$ cat src/rtl/fifo_arb_pkg.sv
// -----------------------------------------------------------------------------
// fifo_arb_pkg
// Shared types and helpers for the FIFO write-port arbiter.
//   arb_state_e : arbiter FSM state (IDLE, BURST)
//   rr_next     : modular increment of a round-robin pointer
// -----------------------------------------------------------------------------
package fifo_arb_pkg;

  typedef enum logic [0:0] {
    IDLE  = 1'b0,
    BURST = 1'b1
  } arb_state_e;

  // Advance a pointer by one, wrapping from n-1 back to 0.
  function automatic int unsigned rr_next(input int unsigned ptr, input int unsigned n);
    if (ptr >= (n - 32'd1)) begin
      return 32'd0;
    end else begin
      return ptr + 32'd1;
    end
  endfunction

endpackage

$ cat src/rtl/rr_pick.sv
// -----------------------------------------------------------------------------
// rr_pick
// Combinational round-robin priority encoder. Returns the first set bit of
// req when searching rr_ptr, rr_ptr+1, ... modulo NUM_REQ.
// Ports:
//   req    in  NUM_REQ  request vector
//   rr_ptr in  IDW      index with highest priority
//   idx    out IDW      selected index (0 when nothing is found)
//   found  out 1        at least one request is set
// -----------------------------------------------------------------------------
module rr_pick
  import fifo_arb_pkg::*;
#(
  parameter int unsigned NUM_REQ = 4,
  localparam int unsigned IDW = $clog2(NUM_REQ)
) (
  input  logic [NUM_REQ-1:0] req,
  input  logic [IDW-1:0]     rr_ptr,
  output logic [IDW-1:0]     idx,
  output logic               found
);

  logic [IDW-1:0] cand_s;

  // Walk the ring starting at rr_ptr; the first hit wins.
  always_comb begin
    idx    = '0;
    found  = 1'b0;
    cand_s = rr_ptr;
    for (int unsigned k = 0; k < NUM_REQ; k++) begin
      if (!found && req[cand_s]) begin
        found = 1'b1;
        idx   = cand_s;
      end else begin
        found = found;
      end
      cand_s = IDW'(rr_next(32'(cand_s), NUM_REQ));
    end
  end

endmodule

$ cat src/rtl/fifo_write_arbiter.sv
// -----------------------------------------------------------------------------
// fifo_write_arbiter
// Shares one FIFO write port among NUM_REQ producers using round-robin
// arbitration with bursts of at most BURST_MAX beats. The winning beat is
// registered into a one-entry output stage, so the FIFO sees a registered
// write_en/write_data pair.
//
// Ports:
//   CLK             in   1               clock, posedge
//   RST             in   1               synchronous active-high reset
//   req_valid       in   NUM_REQ         requester i has a beat
//   req_data        in   NUM_REQ*DATA_W  beat of requester i at [i*DATA_W +: DATA_W]
//   req_ack         out  NUM_REQ         one-hot, combinational: beat consumed
//   fifo_write_en   out  1               registered: output stage holds a beat
//   fifo_write_data out  DATA_W          registered beat
//   fifo_write_rdy  in   1               FIFO can accept
//   grant_id        out  IDW             registered: current/last granted requester
//   busy            out  1               registered: FSM is in BURST
//
// Optional feature (macro FIFO_ARB_STATS_EN):
//   stats_clr       in   1               synchronous clear of beat counters
//   beat_count      out  NUM_REQ*16      saturating accepted-beat counter per requester
// -----------------------------------------------------------------------------
module fifo_write_arbiter
  import fifo_arb_pkg::*;
#(
  parameter int unsigned NUM_REQ   = 4,
  parameter int unsigned DATA_W    = 1,
  parameter int unsigned BURST_MAX = 4,
  localparam int unsigned IDW      = $clog2(NUM_REQ)
) (
  input  logic                        CLK,
  input  logic                        RST,
  input  logic [NUM_REQ-1:0]          req_valid,
  input  logic [NUM_REQ*DATA_W-1:0]   req_data,
  output logic [NUM_REQ-1:0]          req_ack,
  output logic                        fifo_write_en,
  output logic [DATA_W-1:0]           fifo_write_data,
  input  logic                        fifo_write_rdy,
  output logic [IDW-1:0]              grant_id,
`ifdef FIFO_ARB_STATS_EN
  input  logic                        stats_clr,
  output logic [NUM_REQ*16-1:0]       beat_count,
`endif
  output logic                        busy
);

  localparam int unsigned CNTW = $clog2(BURST_MAX + 1);

  arb_state_e          state_r;
  logic [IDW-1:0]      rr_ptr_r;
  logic [IDW-1:0]      grant_id_r;
  logic [CNTW-1:0]     burst_cnt_r;
  logic                busy_r;
  logic                wen_r;
  logic [DATA_W-1:0]   wdata_r;

  logic [IDW-1:0]      pick_idx_s;
  logic                pick_found_s;
  logic                sel_valid_s;
  logic [DATA_W-1:0]   sel_data_s;
  logic                out_free_s;
  logic                accept_s;
  logic                last_beat_s;
  logic                burst_end_s;
  logic [NUM_REQ-1:0]  req_ack_s;

  rr_pick #(
    .NUM_REQ (NUM_REQ)
  ) u_rr_pick (
    .req    (req_valid),
    .rr_ptr (rr_ptr_r),
    .idx    (pick_idx_s),
    .found  (pick_found_s)
  );

  // AND-OR mux of the granted requester's valid bit and data slice.
  always_comb begin
    sel_valid_s = 1'b0;
    sel_data_s  = '0;
    for (int unsigned i = 0; i < NUM_REQ; i++) begin
      sel_valid_s = sel_valid_s | (req_valid[i] & (grant_id_r == IDW'(i)));
      sel_data_s  = sel_data_s  | (req_data[i*DATA_W +: DATA_W] & {DATA_W{grant_id_r == IDW'(i)}});
    end
  end

  // Accept/burst-end decisions and the one-hot acknowledge.
  always_comb begin
    req_ack_s   = '0;
    // The stage can take a beat when empty or when its beat drains this cycle.
    out_free_s  = !wen_r || fifo_write_rdy;
    // Gated by RST so nothing is acknowledged in a cycle that discards state.
    accept_s    = !RST && (state_r == BURST) && sel_valid_s && out_free_s;
    last_beat_s = accept_s && (burst_cnt_r == CNTW'(BURST_MAX - 1));
    // A withdrawn request ends the burst even if the FIFO is stalling.
    burst_end_s = (state_r == BURST) && (last_beat_s || !sel_valid_s);
    for (int unsigned i = 0; i < NUM_REQ; i++) begin
      req_ack_s[i] = accept_s && (grant_id_r == IDW'(i));
    end
  end

  // Arbitration FSM with registered grant_id, busy, pointer and burst counter.
  always_ff @(posedge CLK) begin
    if (RST) begin
      state_r     <= IDLE;
      rr_ptr_r    <= '0;
      burst_cnt_r <= '0;
      grant_id_r  <= '0;
      busy_r      <= 1'b0;
    end else begin
      case (state_r)
        IDLE: begin
          if (pick_found_s) begin
            grant_id_r  <= pick_idx_s;
            burst_cnt_r <= '0;
            busy_r      <= 1'b1;
            state_r     <= BURST;
          end else begin
            busy_r      <= 1'b0;
            state_r     <= IDLE;
          end
        end
        BURST: begin
          if (accept_s) begin
            burst_cnt_r <= burst_cnt_r + CNTW'(1'b1);
          end else begin
            burst_cnt_r <= burst_cnt_r;
          end
          if (burst_end_s) begin
            // The requester just served drops to lowest priority.
            rr_ptr_r <= IDW'(rr_next(32'(grant_id_r), NUM_REQ));
            busy_r   <= 1'b0;
            state_r  <= IDLE;
          end else begin
            busy_r   <= 1'b1;
            state_r  <= BURST;
          end
        end
        default: begin
          busy_r  <= 1'b0;
          state_r <= IDLE;
        end
      endcase
    end
  end

  // One-entry output stage; contents held stable while the FIFO is full.
  always_ff @(posedge CLK) begin
    if (RST) begin
      wen_r   <= 1'b0;
      wdata_r <= '0;
    end else if (accept_s) begin
      wen_r   <= 1'b1;
      wdata_r <= sel_data_s;
    end else if (wen_r && fifo_write_rdy) begin
      wen_r   <= 1'b0;
      wdata_r <= wdata_r;
    end else begin
      wen_r   <= wen_r;
      wdata_r <= wdata_r;
    end
  end

  assign req_ack         = req_ack_s;
  assign fifo_write_en   = wen_r;
  assign fifo_write_data = wdata_r;
  assign grant_id        = grant_id_r;
  assign busy            = busy_r;

`ifdef FIFO_ARB_STATS_EN
  logic [15:0] beat_cnt_r [NUM_REQ];

  // Per-requester saturating beat counters; clear wins over increment.
  always_ff @(posedge CLK) begin
    for (int unsigned i = 0; i < NUM_REQ; i++) begin
      if (RST || stats_clr) begin
        beat_cnt_r[i] <= 16'h0000;
      end else if (req_ack_s[i] && (beat_cnt_r[i] != 16'hFFFF)) begin
        beat_cnt_r[i] <= beat_cnt_r[i] + 16'h0001;
      end else begin
        beat_cnt_r[i] <= beat_cnt_r[i];
      end
    end
  end

  // Flatten the counters onto the output bus.
  always_comb begin
    beat_count = '0;
    for (int unsigned i = 0; i < NUM_REQ; i++) begin
      beat_count[i*16 +: 16] = beat_cnt_r[i];
    end
  end
`endif

endmodule
$ cat config.mk
export PLATFORM = asap7
export DESIGN_NAME = fifo_write_arbiter
export DESIGN_NICKNAME = d
export VERILOG_FILES = /design/src/rtl/fifo_arb_pkg.sv /design/src/rtl/rr_pick.sv /design/src/rtl/fifo_write_arbiter.sv
export SDC_FILE = /design/constraint.sdc
export NUM_CORES = 1
export LEC_CHECK = 0
export BUFFER_PORTS_ARGS = -buffer_cell BUFx2_ASAP7_75t_R
export CAP_MARGIN = 30
export CORE_MARGIN = 1
export CORE_UTILIZATION = 38
export CORNER = TC
export CTS_CLUSTER_DIAMETER = 50
export DETAILED_ROUTE_END_ITERATION = 10
export PLACE_DENSITY = 0.66
export SLEW_MARGIN = 20
export SYNTH_ARGS = -nofsm -noshare
export SYNTH_HDL_FRONTEND = slang
export SYNTH_SLANG_ARGS = --single-unit
$ cat constraint.sdc
# times in ps, capacitances in fF
create_clock -name CLK -period 500 [get_ports CLK]
set_clock_uncertainty 15 [all_clocks]
set_input_delay 100 -clock CLK [delete_from_list [all_inputs] [get_ports CLK]]
set_output_delay 100 -clock CLK [all_outputs]
set_load 10 [all_outputs]
# After elaboration in Yosys (flattened, before gate mapping)
# Index checks and enable logic that the tools add are counted.
dict set report word_totals {
  ff_bits 10
  latch_bits 0
  mem_bits_rw 0
  rom_bits 0
  inputBits 11
  out_inout_bits 9
  word_cells 94
  n_memories 0
}
dict set report op_classes {
  n_addsub 5
  n_mul 0
  div 0
  order_cmp 8
  eq_ne 6
  shift 0
  n_mux 28
  bitwise_logic 15
  reduce_logical 26
}
# operator n
set ops {}
lappend ops {{2-bit 2-to-1 mux} 8}
lappend ops {{1-bit logical AND} 13}
lappend ops {{2-bit by 3-bit < comparator with 1-bit output, second input constant} 4}
lappend ops {{1-bit 2-to-1 mux} 12}
lappend ops {{2-bit by 1-bit adder with 2-bit output, second input constant} 4}
lappend ops {{1-bit AND} 8}
lappend ops {{1-bit binary-select mux with 2-bit select} 4}
lappend ops {{2-bit greater-or-equal comparator, second input constant} 4}
lappend ops {{1-bit logical NOT} 6}
lappend ops {{3-bit 2-to-1 mux} 2}
lappend ops {{1-bit bitwise OR} 6}
lappend ops {{3-bit one-hot mux with 2 select lines} 1}
lappend ops {{2-bit AND reduction} 3}
lappend ops {{2-bit == test, second input constant} 2}
lappend ops {{3-bit by 1-bit adder with 3-bit output, second input constant} 1}
lappend ops {{3-bit by 2-bit == test with 1-bit output, second input constant} 1}
lappend ops {{2-bit by 1-bit == test with 1-bit output, second input constant} 1}
lappend ops {{2-bit logical NOT} 1}
lappend ops {{1-bit logical OR} 2}
lappend ops {{2-bit by 1-bit inequality test with 1-bit output, second input constant} 1}
lappend ops {{2-bit inequality test, second input constant} 1}
lappend ops {{1-bit one-hot mux with 2 select lines} 1}
lappend ops {{2-bit nonzero test} 1}
lappend ops {{1-bit NOT} 1}

# Depth between registers and ports, before layout
# Gate-level depths: netlist of the first run.
dict set report logic_depth {
  ltp_word 14
  depth_mapped 6
  mapped_depth_nobuf 5
}

# Modules after synthesis
# A second synthesis of the first run with hierarchy kept.
dict set report unflattened {
  hier_cells 90
  hier_area_um2 10.191
}
# module instances cells_each area_each_um2 seq_area_each_um2
set modules_own_cells {}
lappend modules_own_cells {fifo_write_arbiter 1 76 8.908 2.916}
lappend modules_own_cells {rr_pick 1 14 1.283 0.000}

# Worst setup path before layout of the first run
# OpenSTA, ideal clock, no wires.
dict set report synth_path {
  path_type {in2out}
  start {input port RST}
  end {output port req_ack[0]}
  t_arrival_ps 268.4
  required_ps 385.0
  slack_ps 116.6
  stages 5
  n_path_buf 2
  path_cell_list {BUFx4f > OR3x1 > NOR3x1 > BUFx3 > AND3x1}
}
dict set report synth_between {
  elab_chain_cells 5
}
# item line_no
set synth_rtl {}
lappend synth_rtl {{from (decl)} fifo_write_arbiter.sv:33} ;# input logic RST,
lappend synth_rtl {{1-bit logical NOT} fifo_write_arbiter.sv:93} ;# accept_s = !RST && (state_r == BURST) && sel_valid_s && out_free_s;
lappend synth_rtl {{1-bit logical AND (3 in a row)} fifo_write_arbiter.sv:93}
lappend synth_rtl {{1-bit logical AND} fifo_write_arbiter.sv:98} ;# req_ack_s[i] = accept_s && (grant_id_r == IDW'(i));
lappend synth_rtl {{to (decl)} fifo_write_arbiter.sv:36} ;# output logic [NUM_REQ-1:0] req_ack,
# No other way between the ends.

# Worst setup path in the final report of the first run
dict set report layout_path {
  start {register grant_id_r[1], in the netlist grant_id[1]}
  end {output port req_ack[0]}
}
dict set report layout_between {
  elab_chain_cells 8
  elab_cells_between_ends 14
  cone_classes {eq/ne: 3; bitwise: 7; reduce/logical: 4}
}
# item line_no
set layout_rtl {}
lappend layout_rtl {{from (decl)} fifo_write_arbiter.sv:52} ;# logic [IDW-1:0] grant_id_r;
lappend layout_rtl {{from (signal assigned)} fifo_write_arbiter.sv:114} ;# grant_id_r <= pick_idx_s;
lappend layout_rtl {{2-bit by 1-bit == test with 1-bit output / 2-bit logical NOT (equally long branches)} {fifo_write_arbiter.sv:82, fifo_write_arbiter.sv:98}}
lappend layout_rtl {{1-bit AND} fifo_write_arbiter.sv:82} ;# sel_valid_s = sel_valid_s | (req_valid[i] & (grant_id_r == IDW'(i)));
lappend layout_rtl {{1-bit bitwise OR (3 in a row)} fifo_write_arbiter.sv:82}
lappend layout_rtl {{1-bit logical AND (2 in a row)} fifo_write_arbiter.sv:93}
lappend layout_rtl {{1-bit logical AND (*)} fifo_write_arbiter.sv:98}
# Mark *: on every way between the ends. The rest lies on a longest branch, timed or not.

==> results of run 1 <==
[through the flow]
step                      hold slack [ps]  utilization  cells  total power (W)
after CTS                            43.6        0.501    142        0.0000657
after global placement               43.4        0.492    139        0.0000520
after global routing                 47.1        0.501    142        0.0000672
after floorplan                      41.3            -     87        0.0000481
final                                43.7        0.501    142        0.0000654
after detailed placement             42.8        0.492    139        0.0000523
[registers in the layout, summed over array words and instances (netlist names)]
register         flops
fifo_write_en        1
rr_ptr_r             2
fifo_write_data      1
grant_id             2
busy                 1
burst_cnt_r          3
[Yosys cell counts, types with 2 or more instances]
library cell,count,share of area
BUFx4f,2,0.023
AO21x1,8,0.069
AOI21x1,2,0.023
OA211x2,6,0.069
INVx2,2,0.011
OR4x1,2,0.020
AO221x1,2,0.029
OA21x2,4,0.040
NAND2x1,7,0.060
OR3x1,5,0.043
NOR2x1,8,0.069
DFFHQNx1,10,0.29
AND2x2,3,0.026
AND3x1,6,0.052
INVx1,10,0.043
[layer usage]
metal | GRT usage | vias up | routed length, um
M7 | 0 | - | 0
M6 | 0 | 0 | 0
M5 | 0.0355 | 0 | 15
M4 | 0.0207 | 19 | 10
M3 | 0.0887 | 31 | 91
M2 | 0.101 | 428 | 75
M1 | - | 342 | -
[power groups by stage]
stage                      Clock, W  Combinational (W)  Sequential (W)
after detailed placement          0          0.0000218       0.0000304
final                     0.0000141          0.0000218       0.0000296
after floorplan                   0          0.0000185       0.0000296
after global placement            0          0.0000216       0.0000304
after global routing      0.0000149          0.0000226       0.0000297
after CTS                 0.0000142          0.0000219       0.0000296
[area by class of cell]
type / instances / area (um^2) / area share
clock buffers: 3 / 0.219 / 0.0175
inverters: 13 / 0.656 / 0.0525
multi-input cells: 61 / 6.27 / 0.502
flip-flops and latches: 10 / 2.92 / 0.233
well taps: 36 / 1.05 / 0.0840
repair buffers: 19 / 1.39 / 0.111
[worst max-delay path, cell delays in order, from the launching register on]
cell and delay (ps):
DFFHQNx1 98, NAND2x1 16, OA211x2 45, NOR3x1 47
AND3x1 33, BUFx2 38
[cells by family (layout without fill, tap and decap cells)]
logic type | after synthesis | count (layout) | synth area share
compound gates | 26 | 26 | 0.296
xor+xnor | 1 | 1 | 0.0158
buf+inv | 16 | 35 | 0.0961
simple gates | 34 | 34 | 0.306
flops | 10 | 10 | 0.287
[worst max-delay path by stage]
| stage | slack, ps | to |
|---|---|---|
| after global routing | 58 | req_ack[3] |
| after global placement | 90 | req_ack[0] |
| final | 66 | req_ack[0] |
| after CTS | 68 | req_ack[3] |
| after detailed placement | 87 | req_ack[3] |
| after floorplan | 117 | req_ack[0] |
==> results.json, run 1 <==
{
  "wl_per_cell_um": 1.36,
  "syn_to_final_growth_pct": 23.0,
  "whs_path_depth": 1,
  "maxCapViolations": 0,
  "first_global_vias": 802,
  "synth_area_um2": 10.2,
  "critPathKind": "reg -> out",
  "synth-main-ff-cell": "DFFHQNx1",
  "clkTransAtPathRegs_ps": 20,
  "drive_gt1_frac": 0.396,
  "min_period_ps": 434,
  "fin_area_um2": 12.5,
  "ys_warn_count": 1,
  "drt_iter0_markers": 29,
  "pre_cts_ws_ps": 87.4,
  "grt.total_usage": 0.0496,
  "ir_worst_vdd_mv": 1.57,
  "cts-buffers-inserted": 3,
  "fin_crit_sh": 0.868,
  "hold_path.class": "reg -> reg",
  "syn_avg_cell_area_um2": 0.117,
  "drc": 0,
  "ys_ff_latch": 10,
  "critPathLaunch": "grant_id[1]$_SDFFE_PP0P_",
  "seq_area_frac_synth": 0.287,
  "worst_setup_path_end_kind": "output port",
  "p_per_area_mw_per_mm2": 5230,
  "postPlaceCellArea_um2": 12.3,
  "wirelength_um": 193,
  "htreeDepth": 1,
  "cts_setup_buffers": 0,
  "core-area_um2": 24.9,
  "r2r-end": "burst_cnt_r[2]$_SDFFE_PP0P_",
  "switching_power_w": 0.0000237,
  "port_buffers": 19,
  "num_vias": 820,
  "mostFrequentLayoutCells": "BUFx2 (22), INVx1 (10), DFFHQNx1 (10)",
  "layout_commonest_cell": "BUFx2",
  "num_rows": 18,
  "fin_tns_setup_ps": 0,
  "worstPathArrival_ps": 319,
  "hp-start": "fifo_write_data$_SDFFE_PP0P_",
  "die-area_um2": 51.4,
  "swShare": 0.363,
  "final_nets": 119,
  "maxClockFrequency_ghz": 2.30,
  "cts-root-buf": "BUFx2",
  "clkPwrFrac": 0.215,
  "gp_congestion": 0.460,
  "ff2ff_path_depth": 5,
  "rsz0062_at_grt": "no",
  "boundaryPins": 20,
  "antenna_left": 0,
  "drtPass1Iterations": 3,
  "chipHeight_um": 7.17,
  "grt_start_max_net_pins": 14,
  "ys_types": 25,
  "required_ps": 385,
  "critPathMaxFanout": 13,
  "ctsHoldBuffers": 0,
  "setup_slack_ps": 65.8,
  "startpoint_type": "register",
  "min_to": "fifo_write_data$_SDFFE_PP0P_",
  "synthArstFlopShare": 0,
  "intPower_w": 0.0000416,
  "drv_slew": 0,
  "insertion_delay_ps": 39,
  "die_x_um": 7.17,
  "diodes": 0,
  "outcome": "finished, final reports clean",
  "slew_headroom": 0.666,
  "grt_pass1_wl_um": 318,
  "clockBufferDepth": 2,
  "syn_nets": 98,
  "vias_per_cell": 5.77,
  "initial_utilization": 0.408,
  "cts.sinks": 10,
  "reg2reg_setup_slack_ps": 209,
  "tightest_slew_ps": 107,
  "cts_resized": 0,
  "syn_inst": 87,
  "comb_power_share": 0.333,
  "hold_viol_final": 0,
  "cts_tree": "built",
  "worstReg2RegStart": "grant_id[1]$_SDFFE_PP0P_",
  "grt_remaining_overflow": 0,
  "seqPwrFrac": 0.452,
  "setup_viol": 0,
  "power.leakage_nw": 10.2,
  "hpwl_um": 155,
  "fillers": 142
}
(Power assumes the default switching activity.)
==> run 2, diff against run 1 <==
==> constraint.sdc (replaced) <==
# times in ps, capacitances in fF
create_clock -name CLK -period 500 [get_ports CLK]
set_clock_uncertainty 15 [all_clocks]
set_input_delay 50 -clock CLK [delete_from_list [all_inputs] [get_ports CLK]]
set_output_delay 50 -clock CLK [all_outputs]
set_load 10 [all_outputs]
==> run 2 against run 1 <==
Compared with the run above: design area unchanged; core utilization unchanged; critical endpoint is now req_ack[2]; register-to-register slack improved by 5 ps; flip-flop and latch count unchanged; via count unchanged; combinational power about the same; die area unchanged.
==> results.json, run 2 (synthesis gave the netlist of run 1 again) <==
{
  "mostFrequentLayoutCells": "BUFx2 (22), INVx1 (10), DFFHQNx1 (10)",
  "ctsHoldBuffers": 0,
  "core-area_um2": 24.9,
  "slew_headroom": 0.682,
  "insertion_delay_ps": 39,
  "fin_tns_setup_ps": 0,
  "cts_resized": 0,
  "num_rows": 18,
  "grt.total_usage": 0.0499,
  "hpwl_um": 154,
  "maxClockFrequency_ghz": 2.64,
  "fillers": 137,
  "drv_slew": 0,
  "grt_remaining_overflow": 0,
  "boundaryPins": 20,
  "power.leakage_nw": 10.2,
  "cts-buffers-inserted": 3,
  "num_vias": 820,
  "chipHeight_um": 7.17,
  "drive_gt1_frac": 0.396,
  "cts_tree": "built",
  "min_period_ps": 379,
  "clockBufferDepth": 2,
  "drt_iter0_markers": 11,
  "clkTransAtPathRegs_ps": 18,
  "drtPass1Iterations": 4,
  "wl_per_cell_um": 1.30,
  "hold_viol_final": 0,
  "outcome": "finished, final reports clean",
  "setup_slack_ps": 121,
  "cts_setup_buffers": 0,
  "antenna_left": 0,
  "initial_utilization": 0.408,
  "htreeDepth": 1,
  "regMostFlops": "burst_cnt_r",
  "layout_commonest_cell": "BUFx2",
  "grt_start_max_net_pins": 14,
  "wirelength_um": 185,
  "syn_to_final_growth_pct": 23.0,
  "maxCapViolations": 0,
  "drc": 0,
  "fin_crit_sh": 0.758,
  "cts.sinks": 10,
  "port_buffers": 19,
  "postPlaceCellArea_um2": 12.3,
  "startpoint_type": "register",
  "tightest_slew_ps": 102,
  "hold_slack_ps": 21.6,
  "first_global_vias": 797,
  "die_x_um": 7.17,
  "largest_register_ffs": 3,
  "critPathKind": "reg -> out",
  "pre_cts_ws_ps": 167,
  "critPathMaxFanout": 13,
  "whs_path_depth": 2,
  "grt_pass1_wl_um": 326,
  "required_ps": 435,
  "final_nets": 119,
  "fin_area_um2": 12.5,
  "setup_viol": 0,
  "die-area_um2": 51.4,
  "p_per_area_mw_per_mm2": 5200,
  "ff2ff_path_depth": 5,
  "vias_per_cell": 5.77,
  "diodes": 0,
  "worst_setup_path_end_kind": "output port",
  "ir_worst_vdd_mv": 1.88,
  "cts-root-buf": "BUFx2",
  "worstPathArrival_ps": 314,
  "gp_congestion": 0.477,
  "rsz0062_at_grt": "no",
  "hold_path.class": "in -> reg",
  "finalPower_w": 0.0000649
}
run 2: stage by stage:
step                utilization  instances
floorplan                     -         87
global placement          0.492        139
detailed placement        0.492        139
CTS                       0.501        142
global route              0.501        142
finish                    0.501        142
run 2: final timing paths:
kind                                      from                            to  slack, ps
setup reg to reg      grant_id[1]$_SDFFE_PP0P_   burst_cnt_r[2]$_SDFFE_PP0P_        214
setup / recovery      grant_id[1]$_SDFFE_PP0P_                    req_ack[2]        121
hold reg to reg   fifo_write_data$_SDFFE_PP0P_  fifo_write_data$_SDFFE_PP0P_         44
hold / removal                             RST               busy$_SDFF_PP0_         22
run 2: routing by layer:
layer / share of wire / wire (um) / GRT usage
M2: 0.35 / 65 / 0.0983
M6: 0 / 0 / 0
M5: 0.070 / 13 / 0.0245
M4: 0.076 / 14 / 0.0248
M7: 0 / 0 / 0
M3: 0.50 / 92 / 0.0975
run 2: where the power goes:
| part | switching [W] | leakage (nW) | internal, W |
|---|---|---|---|
| sequential | 0.00000314 | 2.23 | 0.0000264 |
| combinational | 0.0000126 | 7.75 | 0.00000913 |
| clock | 0.00000752 | 0.205 | 0.00000618 |
| total | 0.0000232 | 10.2 | 0.0000417 |
run 2: area by class of cell:
cell class / instances / area [um^2] / area share
Multi-Input combinational cell: 61 / 6.27 / 0.502
Sequential cell: 10 / 2.92 / 0.233
Timing Repair Buffer: 19 / 1.39 / 0.111
Tap cell: 36 / 1.05 / 0.0840
Inverter: 13 / 0.656 / 0.0525
Clock buffer: 3 / 0.219 / 0.0175
run 2: worst max-delay path: stages, from the launching register on:
cell and delay, ps:
DFFHQNx1 95, NAND2x1 15, OA211x2 45, NOR3x1 46
AND3x1 33, BUFx2 38
==> run 3, diff against run 2 <==
--- a/config.mk
+++ b/config.mk
@@ -12,7 +12,7 @@
 export CORNER = TC
 export CTS_CLUSTER_DIAMETER = 50
 export DETAILED_ROUTE_END_ITERATION = 10
-export PLACE_DENSITY = 0.66
+export PLACE_DENSITY = 0.69
 export SLEW_MARGIN = 20
 export SYNTH_ARGS = -nofsm -noshare
 export SYNTH_HDL_FRONTEND = slang
==> constraint.sdc (replaced) <==
# times in ps, capacitances in fF
create_clock -name CLK -period 306 [get_ports CLK]
set_clock_uncertainty 15 [all_clocks]
set_input_delay 30.6 -clock CLK [delete_from_list [all_inputs] [get_ports CLK]]
set_output_delay 30.6 -clock CLK [all_outputs]
set_load 10 [all_outputs]
==> run 3 against run 2 <==
Compared with the run above: worst hold slack lost 16 ps; die area is the same; routed wire length grew 8.1%; largest cell class unchanged.
==> results.json, run 3 (synthesis gave the netlist of run 1 again) <==
{
  "outcome": "finished, final reports clean",
  "power.leakage_nw": 12.5,
  "diodes": 0,
  "die-area_um2": 51.4,
  "fin_util": 0.546,
  "boundaryPins": 20,
  "hp-start": "fifo_write_rdy",
  "r2r-end": "burst_cnt_r[2]$_SDFFE_PP0P_",
  "drive_gt1_frac": 0.461,
  "worstPathArrival_ps": 255,
  "worst_setup_path_end_kind": "output port",
  "drtPass1Iterations": 2,
  "final_nets": 127,
  "grt.total_usage": 0.0501,
  "hpwl_um": 159,
  "reg2reg_setup_slack_ps": 45,
  "min_period_ps": 301,
  "wl_per_cell_um": 1.32,
  "core-area_um2": 24.9,
  "wirelength_um": 200,
  "maxClockFrequency_ghz": 3.33,
  "die_x_um": 7.17,
  "clockBufferDepth": 2,
  "required_ps": 260,
  "grt_start_max_net_pins": 10,
  "gp_congestion": 0.470,
  "grt_pass1_wl_um": 323,
  "initial_utilization": 0.408,
  "drv_slew": 0,
  "hold_viol_final": 0,
  "grt_remaining_overflow": 0,
  "wirelength_m2_um": 75,
  "cts.sinks": 10,
  "critPathKind": "reg -> out",
  "ir_worst_vdd_mv": 2.93,
  "hold_path.class": "in -> reg",
  "first_global_vias": 858,
  "htreeDepth": 1,
  "layout_commonest_cell": "BUFx2",
  "route.m3.wl_um": 101,
  "final-seq-area_um2": 2.95,
  "worstReg2RegStart": "grant_id[0]$_SDFFE_PP0P_",
  "antenna_left": 0,
  "maxCapViolations": 0,
  "num_rows": 18,
  "fin_cells": 151,
  "m4_wirelength_um": 9,
  "regMostFlops": "burst_cnt_r",
  "fillers": 129,
  "setup_viol": 0,
  "num_vias": 839,
  "drc": 0,
  "startpoint_type": "register",
  "multiInputGateArea_um2": 6.27,
  "cts_tree": "built",
  "largest_register_ffs": 3,
  "p_per_area_mw_per_mm2": 8750,
  "drt_iter0_markers": 30,
  "tightest_slew_ps": 63.5,
  "clkTransAtPathRegs_ps": 22,
  "insertion_delay_ps": 40,
  "mostFrequentLayoutCells": "BUFx2 (19), INVx1 (10), NOR2x1 (8), AO21x1 (8), DFFHQNx1 (8)",
  "vias_per_cell": 5.56,
  "slew_headroom": 0.802,
  "fin_crit_sh": 0.983,
  "chipHeight_um": 7.17,
  "syn_to_final_growth_pct": 34.0,
  "cts-buffers-inserted": 3,
  "port_buffers": 19,
  "whs_path_depth": 3,
  "dpl.cell_count": 141,
  "cts-root-buf": "BUFx2",
  "critPathMaxFanout": 6,
  "min_to": "fifo_write_en$_SDFFE_PP0P_",
  "ff2ff_path_depth": 6
}
-- run 3: cell types whose count changed in the layout (fill, tap and decap cells not counted), sizes merged --
| cell | before | now |
|---|---|---|
| BUF | 22 | 31 |
-- run 3: critical path: stages (launching register included) --
cell	delay (ps)
DFFHQNx2	73
INVx5	12
OA211x2	44
NOR3x1	25
AND3x1	33
BUFx6f	24
-- run 3: repair_timing --
item,CTS,global route
hold buffers,1,0
endpoints found under the hold margin,2,0
resized for setup,6,8
endpoints found under the setup margin,4,4
setup buffers,1,4
pin swaps,0,3
-- run 3: how the worst max path moves through the flow --
stage                             start                          end  cells after the start
6_report       grant_id[0]$_SDFFE_PP0P_                   req_ack[1]                      5
3_5_place_dp   grant_id[0]$_SDFFE_PP0P_  burst_cnt_r[2]$_SDFFE_PP0P_                      6
4_1_cts        grant_id[0]$_SDFFE_PP0P_                   req_ack[1]                      4
2_1_floorplan  grant_id[0]$_SDFFE_PP0P_                   req_ack[0]                      5
3_3_place_gp   grant_id[0]$_SDFFE_PP0P_  burst_cnt_r[2]$_SDFFE_PP0P_                      6
5_1_grt        grant_id[0]$_SDFFE_PP0P_                   req_ack[1]                      5
-- run 3: layout make-up --
type / instances / area share
multi-input combinational: 61 / 0.460
sequential: 10 / 0.216
timing repair buffer: 27 / 0.173
tap: 36 / 0.0771
inverter: 13 / 0.0482
clock buffer: 4 / 0.0246
-- run 3: through the flow --
step	setup slack [ps]	cell area [um^2]	setup TNS [ps]	hold WS (ps)	power [W]
finish	5.26	13.6	0	5.33	0.000119
global route	-2.15	13.6	-2.15	6.28	0.000122
CTS	0.0301	13.0	0	5.04	0.000116
detailed placement	28.2	12.5	0	44.9	0.0000860
global placement	31.1	12.5	0	43.7	0.0000858
floorplan	-5.17	10.2	-20.7	31.2	0.0000786
-- run 3: metal layers --
metal / global-route usage / part of all wire
M2: 0.0925 / 0.38
M3: 0.105 / 0.51
M4: 0.0190 / 0.045
M5: 0.0279 / 0.065
M6: 0 / 0
M7: 0 / 0
-- run 3: power breakdown --
group          internal (W)  switching, W
clock             0.0000160     0.0000144
combinational     0.0000188     0.0000226
sequential        0.0000431    0.00000432
total             0.0000778     0.0000414
